==> config.mk <==
export PLATFORM = asap7
export DESIGN_NAME = ctrl_multiciclo_flat
export DESIGN_NICKNAME = d
export VERILOG_FILES = /design/src/rtl/ctrl_multiciclo_if.sv /design/src/rtl/ctrl_multiciclo.sv /design/src/flat_wrapper.sv
export SDC_FILE = /design/constraint.sdc
export NUM_CORES = 1
export LEC_CHECK = 0
export BUFFER_PORTS_ARGS = -buffer_cell BUFx2_ASAP7_75t_R
export CAP_MARGIN = 10
export CELL_PAD_IN_SITES_DETAIL_PLACEMENT = 1
export CELL_PAD_IN_SITES_GLOBAL_PLACEMENT = 2
export CORE_MARGIN = 1.5
export CORE_UTILIZATION = 25
export CORNER = TC
export CTS_CLUSTER_DIAMETER = 30
export CTS_CLUSTER_SIZE = 24
export DETAILED_ROUTE_END_ITERATION = 8
export PLACE_DENSITY_LB_ADDON = 0.25
export SYNTH_ARGS = -nofsm -noshare
export SYNTH_HDL_FRONTEND = slang
export SYNTH_SLANG_ARGS = --single-unit
==> constraint.sdc <==
# times in ps, capacitances in fF
create_clock -name clk -period 649 [get_ports clk]
set_input_delay 129.8 -clock clk [delete_from_list [all_inputs] [get_ports clk]]
set_output_delay 129.8 -clock clk [all_outputs]
set_load 2 [all_outputs]
==> src/rtl/ctrl_multiciclo_if.sv <==
// Control bundle between the multicycle controller and the datapath:
// IR fields and ALU zero flag in, every datapath select/enable and debug state out.
interface ctrl_multiciclo_if;
   logic [5:0] opcode;
   logic [5:0] funct;
   logic       zero;
   logic       PCWrite, PCWriteCond, IorD, MemWrite, IRWrite, RegWrite, RegDst, MemtoReg;
   logic       ALoad, BLoad, ALUOutLoad, MDRLoad;
   logic [1:0] AluSrcA;
   logic [1:0] AluSrcB;
   logic [2:0] AluOp;
   logic [1:0] PCSource;
   logic       illegal;
   logic [3:0] state;

   modport master (
      input  opcode, funct, zero,
      output PCWrite, PCWriteCond, IorD, MemWrite, IRWrite, RegWrite, RegDst, MemtoReg,
      output ALoad, BLoad, ALUOutLoad, MDRLoad, AluSrcA, AluSrcB, AluOp, PCSource,
      output illegal, state
   );

   modport slave (
      output opcode, funct, zero,
      input  PCWrite, PCWriteCond, IorD, MemWrite, IRWrite, RegWrite, RegDst, MemtoReg,
      input  ALoad, BLoad, ALUOutLoad, MDRLoad, AluSrcA, AluSrcB, AluOp, PCSource,
      input  illegal, state
   );
endinterface

==> src/rtl/ctrl_multiciclo.sv <==
// Multicycle Moore control FSM: fetch/decode/execute/memory/write-back sequencing.
// Outputs decode from the state register; funct only selects the ALU op while IR is held stable.
module ctrl_multiciclo (
   input  logic             clk,
   input  logic             reset,
   ctrl_multiciclo_if.master bus
);
   typedef enum logic [3:0] {
      S_RESET     = 4'd0,
      S_FETCH     = 4'd1,
      S_DECODE    = 4'd2,
      S_EXEC_R    = 4'd3,
      S_EXEC_SH   = 4'd4,
      S_WB_R      = 4'd5,
      S_EXEC_ADDI = 4'd6,
      S_WB_I      = 4'd7,
      S_MEM_ADDR  = 4'd8,
      S_MEM_RD    = 4'd9,
      S_MEM_WB    = 4'd10,
      S_MEM_WR    = 4'd11,
      S_BRANCH    = 4'd12,
      S_JUMP      = 4'd13,
      S_ILLEGAL   = 4'd14
   } state_t;

   localparam logic [2:0] ALU_ADD = 3'b000;
   localparam logic [2:0] ALU_SUB = 3'b001;
   localparam logic [2:0] ALU_AND = 3'b010;
   localparam logic [2:0] ALU_OR  = 3'b011;
   localparam logic [2:0] ALU_SLT = 3'b100;
   localparam logic [2:0] ALU_SLL = 3'b101;
   localparam logic [2:0] ALU_SRL = 3'b110;

   state_t state_q, state_d;

   always_ff @(posedge clk) begin
      if (reset) state_q <= S_RESET;
      else       state_q <= state_d;
   end

   assign bus.state = state_q;

   always_comb begin
      state_d         = S_RESET;
      bus.PCWrite     = 1'b0;
      bus.PCWriteCond = 1'b0;
      bus.IorD        = 1'b0;
      bus.MemWrite    = 1'b0;
      bus.IRWrite     = 1'b0;
      bus.RegWrite    = 1'b0;
      bus.RegDst      = 1'b0;
      bus.MemtoReg    = 1'b0;
      bus.ALoad       = 1'b0;
      bus.BLoad       = 1'b0;
      bus.ALUOutLoad  = 1'b0;
      bus.MDRLoad     = 1'b0;
      bus.AluSrcA     = 2'b00;
      bus.AluSrcB     = 2'b00;
      bus.AluOp       = ALU_ADD;
      bus.PCSource    = 2'b00;
      bus.illegal     = 1'b0;

      case (state_q)
         S_RESET: state_d = S_FETCH;
         S_FETCH: begin
            bus.IRWrite = 1'b1;
            bus.AluSrcB = 2'b01;
            bus.PCWrite = 1'b1;
            state_d     = S_DECODE;
         end
         S_DECODE: begin
            // Branch target is computed speculatively here while A/B load.
            bus.AluSrcB    = 2'b11;
            bus.ALUOutLoad = 1'b1;
            bus.ALoad      = 1'b1;
            bus.BLoad      = 1'b1;
            case (bus.opcode)
               6'h00: begin
                  case (bus.funct)
                     6'h20, 6'h22, 6'h24, 6'h25, 6'h2a: state_d = S_EXEC_R;
                     6'h00, 6'h02:                      state_d = S_EXEC_SH;
                     default:                           state_d = S_ILLEGAL;
                  endcase
               end
               6'h08:        state_d = S_EXEC_ADDI;
               6'h23, 6'h2b: state_d = S_MEM_ADDR;
               6'h04:        state_d = S_BRANCH;
               6'h02:        state_d = S_JUMP;
               default:      state_d = S_ILLEGAL;
            endcase
         end
         S_EXEC_R: begin
            bus.AluSrcA    = 2'b01;
            bus.ALUOutLoad = 1'b1;
            case (bus.funct)
               6'h22:   bus.AluOp = ALU_SUB;
               6'h24:   bus.AluOp = ALU_AND;
               6'h25:   bus.AluOp = ALU_OR;
               6'h2a:   bus.AluOp = ALU_SLT;
               default: bus.AluOp = ALU_ADD;
            endcase
            state_d = S_WB_R;
         end
         S_EXEC_SH: begin
            bus.AluSrcA    = 2'b10;
            bus.ALUOutLoad = 1'b1;
            bus.AluOp      = (bus.funct == 6'h02) ? ALU_SRL : ALU_SLL;
            state_d        = S_WB_R;
         end
         S_WB_R: begin
            bus.RegDst   = 1'b1;
            bus.RegWrite = 1'b1;
            state_d      = S_FETCH;
         end
         S_EXEC_ADDI: begin
            bus.AluSrcA    = 2'b01;
            bus.AluSrcB    = 2'b10;
            bus.ALUOutLoad = 1'b1;
            state_d        = S_WB_I;
         end
         S_WB_I: begin
            bus.RegWrite = 1'b1;
            state_d      = S_FETCH;
         end
         S_MEM_ADDR: begin
            bus.AluSrcA    = 2'b01;
            bus.AluSrcB    = 2'b10;
            bus.ALUOutLoad = 1'b1;
            state_d        = (bus.opcode == 6'h2b) ? S_MEM_WR : S_MEM_RD;
         end
         S_MEM_RD: begin
            bus.IorD    = 1'b1;
            bus.MDRLoad = 1'b1;
            state_d     = S_MEM_WB;
         end
         S_MEM_WB: begin
            bus.MemtoReg = 1'b1;
            bus.RegWrite = 1'b1;
            state_d      = S_FETCH;
         end
         S_MEM_WR: begin
            bus.IorD     = 1'b1;
            bus.MemWrite = 1'b1;
            state_d      = S_FETCH;
         end
         S_BRANCH: begin
            // The datapath ANDs PCWriteCond with zero, so zero is not consulted here.
            bus.AluSrcA     = 2'b01;
            bus.AluOp       = ALU_SUB;
            bus.PCWriteCond = 1'b1;
            bus.PCSource    = 2'b01;
            state_d         = S_FETCH;
         end
         S_JUMP: begin
            bus.PCSource = 2'b10;
            bus.PCWrite  = 1'b1;
            state_d      = S_FETCH;
         end
         S_ILLEGAL: begin
            bus.illegal = 1'b1;
            state_d     = S_FETCH;
         end
         default: state_d = S_RESET;
      endcase
   end
endmodule

==> src/flat_wrapper.sv <==
// flat-port wrapper written by rule: the top's interface ports become plain ports
module ctrl_multiciclo_flat 
  (clk, reset, bus_opcode, bus_funct, bus_zero, bus_PCWrite, bus_PCWriteCond, bus_IorD, bus_MemWrite, bus_IRWrite, bus_RegWrite, bus_RegDst, bus_MemtoReg, bus_ALoad, bus_BLoad, bus_ALUOutLoad, bus_MDRLoad, bus_AluSrcA, bus_AluSrcB, bus_AluOp, bus_PCSource, bus_illegal, bus_state);
  ctrl_multiciclo_if bus_i ();
  input  logic clk;
  input  logic reset;
  input wire logic [$bits(bus_i.opcode)-1:0] bus_opcode;
  input wire logic [$bits(bus_i.funct)-1:0] bus_funct;
  input wire logic [$bits(bus_i.zero)-1:0] bus_zero;
  output wire logic [$bits(bus_i.PCWrite)-1:0] bus_PCWrite;
  output wire logic [$bits(bus_i.PCWriteCond)-1:0] bus_PCWriteCond;
  output wire logic [$bits(bus_i.IorD)-1:0] bus_IorD;
  output wire logic [$bits(bus_i.MemWrite)-1:0] bus_MemWrite;
  output wire logic [$bits(bus_i.IRWrite)-1:0] bus_IRWrite;
  output wire logic [$bits(bus_i.RegWrite)-1:0] bus_RegWrite;
  output wire logic [$bits(bus_i.RegDst)-1:0] bus_RegDst;
  output wire logic [$bits(bus_i.MemtoReg)-1:0] bus_MemtoReg;
  output wire logic [$bits(bus_i.ALoad)-1:0] bus_ALoad;
  output wire logic [$bits(bus_i.BLoad)-1:0] bus_BLoad;
  output wire logic [$bits(bus_i.ALUOutLoad)-1:0] bus_ALUOutLoad;
  output wire logic [$bits(bus_i.MDRLoad)-1:0] bus_MDRLoad;
  output wire logic [$bits(bus_i.AluSrcA)-1:0] bus_AluSrcA;
  output wire logic [$bits(bus_i.AluSrcB)-1:0] bus_AluSrcB;
  output wire logic [$bits(bus_i.AluOp)-1:0] bus_AluOp;
  output wire logic [$bits(bus_i.PCSource)-1:0] bus_PCSource;
  output wire logic [$bits(bus_i.illegal)-1:0] bus_illegal;
  output wire logic [$bits(bus_i.state)-1:0] bus_state;
  assign bus_i.opcode = bus_opcode;
  assign bus_i.funct = bus_funct;
  assign bus_i.zero = bus_zero;
  assign bus_PCWrite = bus_i.PCWrite;
  assign bus_PCWriteCond = bus_i.PCWriteCond;
  assign bus_IorD = bus_i.IorD;
  assign bus_MemWrite = bus_i.MemWrite;
  assign bus_IRWrite = bus_i.IRWrite;
  assign bus_RegWrite = bus_i.RegWrite;
  assign bus_RegDst = bus_i.RegDst;
  assign bus_MemtoReg = bus_i.MemtoReg;
  assign bus_ALoad = bus_i.ALoad;
  assign bus_BLoad = bus_i.BLoad;
  assign bus_ALUOutLoad = bus_i.ALUOutLoad;
  assign bus_MDRLoad = bus_i.MDRLoad;
  assign bus_AluSrcA = bus_i.AluSrcA;
  assign bus_AluSrcB = bus_i.AluSrcB;
  assign bus_AluOp = bus_i.AluOp;
  assign bus_PCSource = bus_i.PCSource;
  assign bus_illegal = bus_i.illegal;
  assign bus_state = bus_i.state;
  ctrl_multiciclo u_core (.clk(clk), .reset(reset), .bus(bus_i));
endmodule
# Yosys cells after proc, flatten, opt, wreduce, memory -nomap -nowiden
# Index checks and enable logic that the tools add are counted.
dict set report op_classes {
  eq_ne 25
  n_reduce_logical 14
  n_mux 22
}
# cell count
set ops {}
lappend ops {{== test 6 bit (second input constant)} 7}
lappend ops {{== test 4 bit (second input constant)} 7}
lappend ops {{case mux 4 bit (7 select lines)} 1}
lappend ops {{case mux 4 bit (5 select lines)} 1}
lappend ops {{== test 4 x 3 -> 1 bit (second input constant)} 4}
lappend ops {{== test 6 x 2 -> 1 bit (second input constant)} 2}
lappend ops {{zero test 6 bit} 2}
lappend ops {{2-to-1 mux 1 bit} 12}
lappend ops {{case mux 3 bit (4 select lines)} 1}
lappend ops {{OR reduction 2 bit} 6}
lappend ops {{OR reduction 5 bit} 2}
lappend ops {{case mux 3 bit (3 select lines)} 1}
lappend ops {{== test 4 x 2 -> 1 bit (second input constant)} 2}
lappend ops {{case mux 2 bit (2 select lines)} 2}
lappend ops {{case mux 4 bit (2 select lines)} 1}
lappend ops {{OR reduction 8 bit} 1}
lappend ops {{== test 6 x 3 -> 1 bit (second input constant)} 1}
lappend ops {{== test 6 x 4 -> 1 bit (second input constant)} 1}
lappend ops {{case mux 2 bit (3 select lines)} 1}
lappend ops {{== test 4 x 1 -> 1 bit (second input constant)} 1}
lappend ops {{zero test 4 bit} 1}
lappend ops {{2-to-1 mux 2 bit} 2}
lappend ops {{OR reduction 4 bit} 1}
lappend ops {{OR reduction 3 bit} 1}
dict set report totals {
  output_inout_bits 26
  in_bits 15
  regBits 4
}

# Longest topological paths before layout
# Gate-level depths: netlist (run 1).
dict set report logic_depth {
  ltp_word 5
  depth_mapped 6
  depth_no_buf 5
}

# Worst setup path before layout (run 1)
# Ideal clock, no wire load.
dict set report synth_path {
  kind {input port to output port}
  from {input port bus_funct[2]}
  to {output port bus_AluOp[1]}
  stages 5
  arrival_time_ps 253.1
  n_path_buf 0
  path_slack_ps 266.1
  t_required_ps 519.2
  cell_sequence {NOR2x1 > AND4x1 > AND2x2 > AO32x1 > AND2x4}
}
dict set report synth_between {
  elab_chain_len 3
  word_cells_on_any_way 8
  cone_classes {5 x eq/ne; 3 x mux}
}
# item line_no
set synth_lines {}
lappend synth_lines {{start: declaration} flat_wrapper.sv:8} ;# input wire logic [$bits(bus_i.funct)-1:0] bus_funct;
lappend synth_lines {{== test 6 bit / == test 6 x 2 -> 1 bit (equally long branches)} {ctrl_multiciclo.sv:95, ctrl_multiciclo.sv:107}}
lappend synth_lines {{case mux 3 bit (4 select lines) / 2-to-1 mux 2 bit (equally long branches)} {ctrl_multiciclo.sv:95, ctrl_multiciclo.sv:107}}
lappend synth_lines {{case mux 3 bit (3 select lines) *} ctrl_multiciclo.sv:63} ;# case (state_q)
lappend synth_lines {{end: declaration} flat_wrapper.sv:24} ;# output wire logic [$bits(bus_i.AluOp)-1:0] bus_AluOp;
# Every way passes the cells marked *; elsewhere a longest branch is shown, timed or not.

# Final worst setup path (run 1)
# Ends and elaborated chain as after synthesis.

==> results by group, run 1 <==
Outcome
  – Outcome: completed

Pwr
  – PwrDens: approximately 6800 mW/mm2
  – Sw Pwr: 0.0421 mW
  – Sequential power share: 24.0%
  – Sw Ratio: 46.3%
  – Combinational share of power: between 60 and 70%
  – Leak: roughly 13 nW
  – Clk pwr share: between 8 and 9%
  – Worst vdd ir: 1100 uV
  – Internal: a little under 0.05 mW

Routing
  – Detailed Route WL: around 280 um
  – Vias per cell: 5.49
  – Detailed Route Iter0 Violations: 13
  – Routed length per placed instance: around 1.6 um
  – DR pass1 iterations: 3
  – DRC: 0
  – Via count: 945
  – Routed Antenna Nets: 0

Worst setup path
  – Critical Path Max Stage Delay: 41 ps
  – CP Data Arrival Time: about 310 ps
  – Reg2Reg Setup Slack: 407 ps
  – Worst Path Buf+Inv: 2
  – Worst path required time: 519 ps
  – Crit. End Element: output port
  – RR Endpoint: u_core.bus.state[2]
  – Worst path cell trace: BUFx2 > NOR2x1 > AND4x1 > AND2x2 > AO32x1 > AND2x4 > BUFx2
  – CP max stage cell: AND4x1
  – Crit Path Category: primary input to output port
  – R2R depth: 5
  – Max FO, Critical Path: 5
  – Most used cell, CP: BUFx2
  – Startpoint type of the worst setup path: primary input
  – Crit path from: bus_funct[2]
  – Worst reg2reg startpoint: u_core.bus.state[1]
  – Crit path max-delay family: simple AND/OR/NAND/NOR gates

Logic synthesis
  – Synthesized cell area: slightly below 10 um2
  – Yosys top cell by area: DFFHQNx1
  – Total nets after synthesis: 108
  – Syn. warnings: 1
  – Syn avg cell area: 0.106 um2
  – Register bit total from synthesis: 4
  – Top_reg_cell synth: DFFHQNx1
  – Synth top area cells: DFFHQNx1, AND3x1, AND2x2, NOR2x1, AND4x1
  – Synth top area share: a little under an eighth
  – Sequential share of the synthesized area: between 10% and 20%
  – Yosys cell types: 30
  – Async SR Flop Fraction: 0%
  – Mapped Cells: 93

Place
  – Dpl hpwl: 245 um
  – Number of I/O port buffers: 39
  – Placed Area: between 10 and 15 um2
  – Routability cong.: around 0.47

Finish
  – N_diodes: 0
  – Max FFs per register: 4
  – Final core utilization: 36.1%
  – Fillers: between 200 and 300
  – Area Overhead vs Synth: 35.5%
  – Fin area: 13.4 um2
  – Fraction of layout cells with a size suffix above 1: around 55%
  – Nets@finish: 145

Worst hold path
  – Worst Hold Class: flop to flop
  – Hold Crit Depth: 2
  – Hold EP: u_core.bus.state[0]
  – Hold Startpoint: u_core.bus.state[2]

Timing
  – Crit share post-route: just under 70%
  – Setup TNS: 0 ps
  – Tmin final: 438 ps
  – Setup violators final: 0
  – Max-slew violations: 0
  – RSZ-0062 raised after global routing: false
  – Fin Hold WS: between 100 and 150 ps
  – Clock skew: 1.26 ps
  – Slew margin rel.: 62.6%
  – Hold Vio Cnt, Final: 0
  – Fmax: 2290 MHz
  – Worst slew pin tran: 120 ps

Clocking
  – Maximum clock path buffer count: 2
  – Post-CTS resize count: 0
  – CTS Root Cell: BUFx2
  – Clock latency on the worst-skew pair: around 34 ps
  – # Post-CTS Setup Buffers: 0
  – CTS Sinks: 4
  – Hold buffers post-CTS: 0
  – CTS tree: done
  – Htree depth: 1
  – Clock-pin slew on the worst setup and hold paths: 9 ps
  – Clock buffer count from CTS: 3

GRT
  – GR Overflow Total: 0
  – First-pass GRT wire length: 450 um
  – Vias in the first global route: 951
  – Overall Global Routing Usage: about 4.0%
  – Largest net degree at the start of global routing: 14

Floorplan
  – Die height: a little over 9 um
  – Initial Utilization: 26.6%
  – Die Span X: a little over 9 um
  – Core Region: 37.2 um2
  – I/O Pins: roughly 40
  – Die ar.: 86.3 um2
  – Rows: 22

Job
  – MaxCap Viol Count: 0
[placed cells by master, fill, tap and decap left out, types with 3 or more instances in the layout]
cell	Yosys	final
NOR2x1	8	8
OA21x2	5	5
INVx1	5	5
OA211x2	4	4
AO21x1	5	5
BUFx2	3	42
AND4x1	5	5
OR2x2	3	3
OR3x1	5	5
AND2x2	8	8
NAND2x1	5	5
DFFHQNx1	4	4
AND3x1	13	13
[stage by stage]
stage / worst slack (ps) / instances / power (mW)
final: 211 / 172 / 0.0910
after floorplan: 266 / 93 / 0.0714
after CTS: 211 / 172 / 0.0923
after detailed placement: 212 / 169 / 0.0848
after global routing: 207 / 172 / 0.0956
after global placement: 211 / 169 / 0.0847
[area by class of cell]
| class | instances | area (um2) | area share (%) |
|---|---|---|---|
| clock buffers | 3 | 0.219 | 1.63 |
| inverters | 9 | 0.598 | 4.46 |
| multi-input cells | 73 | 7.30 | 54.5 |
| flip-flops and latches | 4 | 1.17 | 8.70 |
| well taps | 44 | 1.28 | 9.57 |
| repair buffers | 39 | 2.84 | 21.2 |
[synthesized netlist by cell type (2+ instances only)]
master,instances
AND2x2,8
AND2x4,2
AND3x1,13
AND4x1,5
AO21x1,5
AOI21x1,2
BUFx2,3
DFFHQNx1,4
INVx1,5
INVx2,2
NAND2x1,5
NOR2x1,8
OA211x2,4
OA21x2,5
OR2x2,3
OR3x1,5
[worst reg2reg max path: cells and delay by family, from the launching register on]
family,cells,stage delay [ps]
buffers and inverters,1,32
AND/OR/NAND/NOR,3,95
flip-flops,1,88
AO/OA/AOI/OAI,1,15
[worst max path at each step]
stage	cells after the start	end	slack, ps
4_1_cts	7	bus_AluOp[1]	211
3_5_place_dp	7	bus_AluOp[1]	212
5_1_grt	7	bus_AluOp[1]	207
2_1_floorplan	5	bus_AluOp[1]	266
6_report	7	bus_AluOp[1]	211
3_3_place_gp	7	bus_AluOp[1]	211
[kinds of logic (layout without fill, tap and decap cells)]
family,after synthesis,in the layout,synth area share (%)
AO/OA/AOI/OAI,22,22,25.8
buffers and inverters,16,51,14.4
flip-flops,4,4,11.8
AND/OR/NAND/NOR,51,51,48.0
[power groups by stage]
| stage | clock (mW) | sequential, mW | combinational [mW] |
|---|---|---|---|
| after global placement | 0 | 0.0221 | 0.0626 |
| after floorplan | 0 | 0.0145 | 0.0569 |
| final | 0.00753 | 0.0218 | 0.0616 |
| after detailed placement | 0 | 0.0221 | 0.0628 |
| after CTS | 0.00762 | 0.0219 | 0.0629 |
| after global routing | 0.00813 | 0.0225 | 0.0650 |
[per-layer routing]
metal | GRT usage, % | wire (um)
M2 | 8.67 | 124
M3 | 7.02 | 114
M4 | 1.35 | 24
M5 | 2.36 | 19
M6 | 0 | 0
M7 | 0 | 0
No activity file was read; power rests on OpenSTA's default activity.
==> inputs of run 2 (changes only) <==
- CORE_UTILIZATION: 25 -> 23
- clock period: 649 -> 370 ps (I/O delays scaled with it)
==> run 2 against run 1 <==
  * Count of clock-buffer cells in the layout stayed put
  * Sequential power is 40% higher
  * Utilization down 2.2 points
  * Non-clock buffer count grew 3
==> results by group, run 2 (same netlist as run 1, synthesis figures left out) <==
Outcome
  – Outcome: completed

Worst setup path
  – Worst path required time: 296 ps (-223 ps)
  – Startpoint type of the worst setup path: flop
  – Crit Path Category: flop to output port
  – End point of the critical path: bus_AluOp[0]
  – RR Endpoint: u_core.bus.state[2]
  – Reg2Reg Setup Slack: 131 ps (-276 ps)
  – Crit. End Element: output port
  – Crit path from: u_core.bus.state[2]
  – R2R depth: 5 (unchanged)
  – Max FO, Critical Path: 9 (+4)
  – CP Data Arrival Time: 268 ps (-40 ps)
  – Worst reg2reg startpoint: u_core.bus.state[0]

Floorplan
  – Rows: 23 (+4.5%)
  – Core Region: 40.6 um2 (+9.1%)
  – Initial Utilization: 24.4% (-2.2 points)
  – Die Span X: 9.56 um (+2.9%)
  – I/O Pins: 41 (unchanged)
  – Die height: 9.56 um (+2.9%)
  – Die ar.: 91.4 um2 (+5.9%)

Job
  – MaxCap Viol Count: 0 (unchanged)

Finish
  – Fraction of layout cells with a size suffix above 1: 56.5% (+1.0 points)
  – Multi-input logic area: 7.30 um2 (unchanged)
  – Nets@finish: 148 (+2.1%)
  – Commonest non-fill, non-tap cell in the layout: BUFx2
  – Fillers: 283 (+4.8%)
  – Max FFs per register: 4 (unchanged)
  – Reg area: 1.17 um2 (unchanged)
  – Area Overhead vs Synth: 38.7%
  – Fin area: 13.7 um2 (+2.4%)
  – Most frequent cells in the layout: BUFx2, AND3x1, AND2x2, NOR2x1
  – N_diodes: 0 (unchanged)

Place
  – Placed Area: 13.5 um2 (+2.4%)
  – Dpl hpwl: 260 um (+6.0%)
  – Number of I/O port buffers: 39 (unchanged)
  – Routability cong.: 0.470 (+0.17%)

Routing
  – M2 wire length: 124 um (unchanged)
  – WL M4: 31 um (+29%)
  – WL M3: 118 um (+3.5%)
  – Detailed Route Iter0 Violations: 11 (-2)
  – Detailed Route WL: 292 um (+3.5%)
  – DR pass1 iterations: 3 (unchanged)
  – DRC: 0 (unchanged)
  – Vias per cell: 5.41 (-1.6%)
  – Routed length per placed instance: 1.65 um (+0.62%)
  – Top Metal Used: M5
  – Routed Antenna Nets: 0 (unchanged)
  – Via count: 957 (+1.3%)

Timing
  – Slew margin rel.: 73.1% (+11 points)
  – Clock skew: 1.02 ps (-0.243 ps)
  – Fmax: 2920 MHz
  – RSZ-0062 raised after global routing: false
  – Setup TNS: 0 ps (unchanged)
  – Hold Vio Cnt, Final: 0 (unchanged)
  – Crit share post-route: 92.5%
  – Setup violators final: 0 (unchanged)
  – Tmin final: ~340 ps
  – Max-slew violations: 0 (unchanged)
  – Worst slew pin tran: 86.1 ps (-33.7 ps)

Clocking
  – Maximum clock path buffer count: 2 (unchanged)
  – Clock latency on the worst-skew pair: 34 ps (about the same)
  – Clock-pin slew on the worst setup and hold paths: 9 ps (about the same)
  – CTS Root Cell: BUFx2
  – # Post-CTS Setup Buffers: 0 (unchanged)
  – CTS tree: done
  – Htree depth: 1 (unchanged)
  – Hold buffers post-CTS: 0 (unchanged)
  – Clock buffer count from CTS: 3 (unchanged)
  – Post-CTS resize count: 0 (unchanged)
  – CTS Sinks: 4 (unchanged)

Pwr
  – Sw Pwr: 0.0750 mW (+78%)
  – Worst vdd ir: 1850 uV (+67%)
  – Sw Ratio: 45.8% (-0.56 points)
  – Internal: 0.0889 mW (+82%)
  – Leak: 13.3 nW (+3.5%)
  – Sequential power share: 18.6% (-5.4 points)
  – Combinational share of power: 73.5% (+5.8 points)
  – Clk pwr share: 7.9% (-0.4 points)
  – PwrDens: 11900 mW/mm2 (+76%)

GRT
  – First-pass GRT wire length: 471 um (+4.7%)
  – Overall Global Routing Usage: 4.00% (+0.048 points)
  – GR Overflow Total: 0 (unchanged)
  – Vias in the first global route: 987 (+3.8%)
  – Largest net degree at the start of global routing: 13 (-1)

Worst hold path
  – Worst Hold Class: primary input to flop
  – Hold Crit Depth: 3 (+1)
-- run 2: cell type report --
class	count	share of cell area [%]
tap	46	9.77
clock buffer	3	1.59
timing repair buffer	42	22.6
inverter	9	4.35
sequential	4	8.49
multi-input combinational	73	53.2
-- run 2: worst min-delay path by stage --
stage | startpoint | endpoint | slack [ps]
detailed placement | u_core.bus.state[1] | u_core.bus.state[2] | 98
global placement | u_core.bus.state[1] | u_core.bus.state[2] | 97
finish | reset | u_core.bus.state[0] | 72
floorplan | reset | u_core.bus.state[0] | 88
global route | reset | u_core.bus.state[0] | 73
CTS | reset | u_core.bus.state[0] | 73
-- run 2: critical path: stages (launching register included) --
cell      delay, ps
DFFHQNx1         82
AND2x4           40
AND5x1           27
OA211x2          37
AO21x2           25
BUFx2            21
-- run 2: metrics by stage --
stage	hold slack, ps	utilization, %	power (mW)	instances	setup slack, ps
final	71.9	33.8	0.164	177	27.9
after global routing	73.2	33.8	0.172	177	16.9
after CTS	72.6	33.8	0.167	177	26.2
after detailed placement	97.9	33.3	0.154	174	44.8
after global placement	96.5	33.3	0.153	174	45.0
after floorplan	88.3	-	0.125	93	95.8
-- run 2: routing by layer --
metal,up-vias,GRT usage (%)
M6,0,0
M4,16,1.55
M7,-,0
M3,57,7.08
M2,479,8.95
M5,0,2.03
M1,405,-
-- run 2: power by group through the flow --
stage / Sequential (mW) / Combinational [mW] / Clock [mW]
after CTS: 0.0307 / 0.123 / 0.0131
after global placement: 0.0308 / 0.122 / 0
after global routing: 0.0312 / 0.127 / 0.0137
after floorplan: 0.0255 / 0.0997 / 0
after detailed placement: 0.0310 / 0.123 / 0
final: 0.0305 / 0.121 / 0.0129
==> inputs of run 3 (changes only) <==
- GPL_TIMING_DRIVEN: default -> 0
==> run 3 against run 2 <==
  * Via count is 3.4% higher
  * Critical path depth rose by 2
  * Final area increased by 4.1%
  * Highest routed layer unchanged
  * Register-to-register slack improved by 24 ps
  * Global-route usage about the same
  * Sequential power shrank 17%
  * Final cell count grew 2.3%
  * Total power up 5.9%
==> results by group, run 3 (same netlist as run 1, synthesis figures left out) <==
Finish
  – Nets@finish: 152 (+2.7%)
  – Fraction of layout cells with a size suffix above 1: 57.8% (+1.3 points)
  – Most frequent cells in the layout: BUFx2, AND3x1, AND2x2, NOR2x1
  – Fillers: 286 (+1.1%)
  – Multi-input logic area: 7.30 um2 (unchanged)
  – Final core utilization: 35.2% (+1.4 points)
  – Final Non-Filler Cells: 181 (+2.3%)
  – Commonest non-fill, non-tap cell in the layout: BUFx2
  – Max FFs per register: 4 (unchanged)
  – N_diodes: 0 (unchanged)
  – Reg area: 1.17 um2 (unchanged)
  – Area Overhead vs Synth: 44.5%
  – Fin area: 14.3 um2 (+4.1%)

Floorplan
  – I/O Pins: 41 (unchanged)
  – Die ar.: 91.4 um2 (unchanged)
  – Initial Utilization: 24.4% (unchanged)
  – Die height: 9.56 um (unchanged)
  – Core Region: 40.6 um2 (unchanged)
  – Rows: 23 (unchanged)
  – Die Span X: 9.56 um (unchanged)

Timing
  – Slew margin rel.: 86.4% (+13 points)
  – Hold Vio Cnt, Final: 0 (unchanged)
  – RSZ-0062 raised after global routing: false
  – Setup violators final: 0 (unchanged)
  – Worst slew pin tran: 43.7 ps (-42.4 ps)
  – Crit share post-route: 90.5% (-1.9 points)
  – Max-slew violations: 0 (unchanged)
  – Clock skew: 1.33 ps (+0.310 ps)
  – Fin Hold WS: 72.2 ps (+0.263 ps)
  – PnR worst setup slack: 35.0 ps (+7.09 ps)
  – Setup TNS: 0 ps (unchanged)
  – Fmax: 2990 MHz (+2.1%)
  – Tmin final: 335 ps (-7.09 ps)

Routing
  – WL M3: 123 um (+4.2%)
  – DRC: 0 (unchanged)
  – Routed Antenna Nets: 0 (unchanged)
  – WL M4: 27 um (-13%)
  – Vias per cell: 5.47 (+1.2%)
  – Detailed Route Iter0 Violations: 4 (-7)
  – Routed length per placed instance: 1.62 um (-1.5%)
  – Via count: 990 (+3.4%)
  – Detailed Route WL: 294 um (+0.68%)
  – M2 wire length: 124 um (unchanged)
  – DR pass1 iterations: 2 (-1)

Place
  – Routability cong.: 0.470 (about the same)
  – Number of I/O port buffers: 39 (unchanged)
  – Placed insts: 178 (+2.3%)
  – Dpl hpwl: 263 um (+1.0%)
  – Dpl ws: 44.0 ps (-0.794 ps)
  – Placed Area: 14.1 um2 (+4.2%)

Worst setup path
  – Worst path cell trace: BUFx12f > INVx11 > AND2x4 > AND5x1 > AO32x1 > AND2x4 > BUFx2
  – CP max stage cell: DFFHQNx1
  – Worst reg2reg startpoint: u_core.bus.state[3]
  – R2R depth: 6 (+1)
  – Critical Path Max Stage Delay: 57 ps (-24 ps)
  – Worst path required time: 296 ps (about the same)
  – End point of the critical path: bus_AluOp[1]
  – Reg2Reg Setup Slack: 155 ps (+24 ps)
  – Most used cell, CP: AND2x4
  – RR Endpoint: u_core.bus.state[2]
  – Crit Path Category: flop to output port
  – Max FO, Critical Path: 9 (unchanged)
  – CP Data Arrival Time: 261 ps (-7 ps)
  – Crit path from: u_core.bus.state[0]
  – Startpoint type of the worst setup path: flop
  – Crit. End Element: output port

GRT
  – Vias in the first global route: 1006 (+1.9%)
  – GR Overflow Total: 0 (unchanged)
  – Largest net degree at the start of global routing: 11 (-2)
  – First-pass GRT wire length: 474 um (+0.64%)
  – Overall Global Routing Usage: 4.05% (+0.047 points)

Pwr
  – Overall power: 0.174 mW (+5.9%)
  – Worst vdd ir: 2010 uV (+9.0%)
  – PwrDens: 12100 mW/mm2 (+1.7%)
  – Leak: 14.4 nW (+8.4%)

Job
  – MaxCap Viol Count: 0 (unchanged)

Outcome
  – Outcome: completed

Worst hold path
  – Worst Hold Class: primary input to flop

Clocking
  – Clock buffer count from CTS: 3 (unchanged)
  – Htree depth: 1 (unchanged)
  – Post-CTS resize count: 0 (unchanged)
  – CTS tree: done
  – Hold buffers post-CTS: 0 (unchanged)
  – Clock latency on the worst-skew pair: 34 ps (about the same)
  – Clock-pin slew on the worst setup and hold paths: 10 ps (about the same)
  – CTS Root Cell: BUFx2
  – # Post-CTS Setup Buffers: 0 (unchanged)
  – CTS Sinks: 4 (unchanged)
  – Maximum clock path buffer count: 2 (unchanged)
## run 3: where the power goes
group          internal (mW)  switching, mW
sequential            0.0212        0.00420
combinational         0.0673         0.0679
clock                0.00814        0.00497
## run 3: layout make-up
cell class              count  share of cell area (%)
repair buffers             39                    19.9
well taps                  46                    9.38
inverters                   9                    4.18
plain buffers               7                    5.81
clock buffers               3                    1.53
multi-input cells          73                    51.1
flip-flops and latches      4                    8.15
## run 3: worst min-delay path by stage
stage	start	endpoint	depth (start not counted)
floorplan	reset	u_core.bus.state[0]	2
global placement	u_core.bus.state[2]	u_core.bus.state[0]	3
detailed placement	u_core.bus.state[2]	u_core.bus.state[0]	3
CTS	reset	u_core.bus.state[3]	3
global route	reset	u_core.bus.state[0]	3
finish	reset	u_core.bus.state[3]	3
## run 3: layer usage
metal | GRT usage (%) | part of all wire, %
M5 | 2.03 | 6.5
M6 | 0 | 0
M7 | 0 | 0
M3 | 7.47 | 42
M4 | 1.60 | 9.2
M2 | 8.70 | 42
## run 3: worst max-delay path, delay by kind of cell, from the launching register on
| family | cells | cell delay (ps) |
|---|---|---|
| simple gates | 3 | 84 |
| flops | 1 | 57 |
| compound gates | 1 | 27 |
| buf+inv | 3 | 56 |
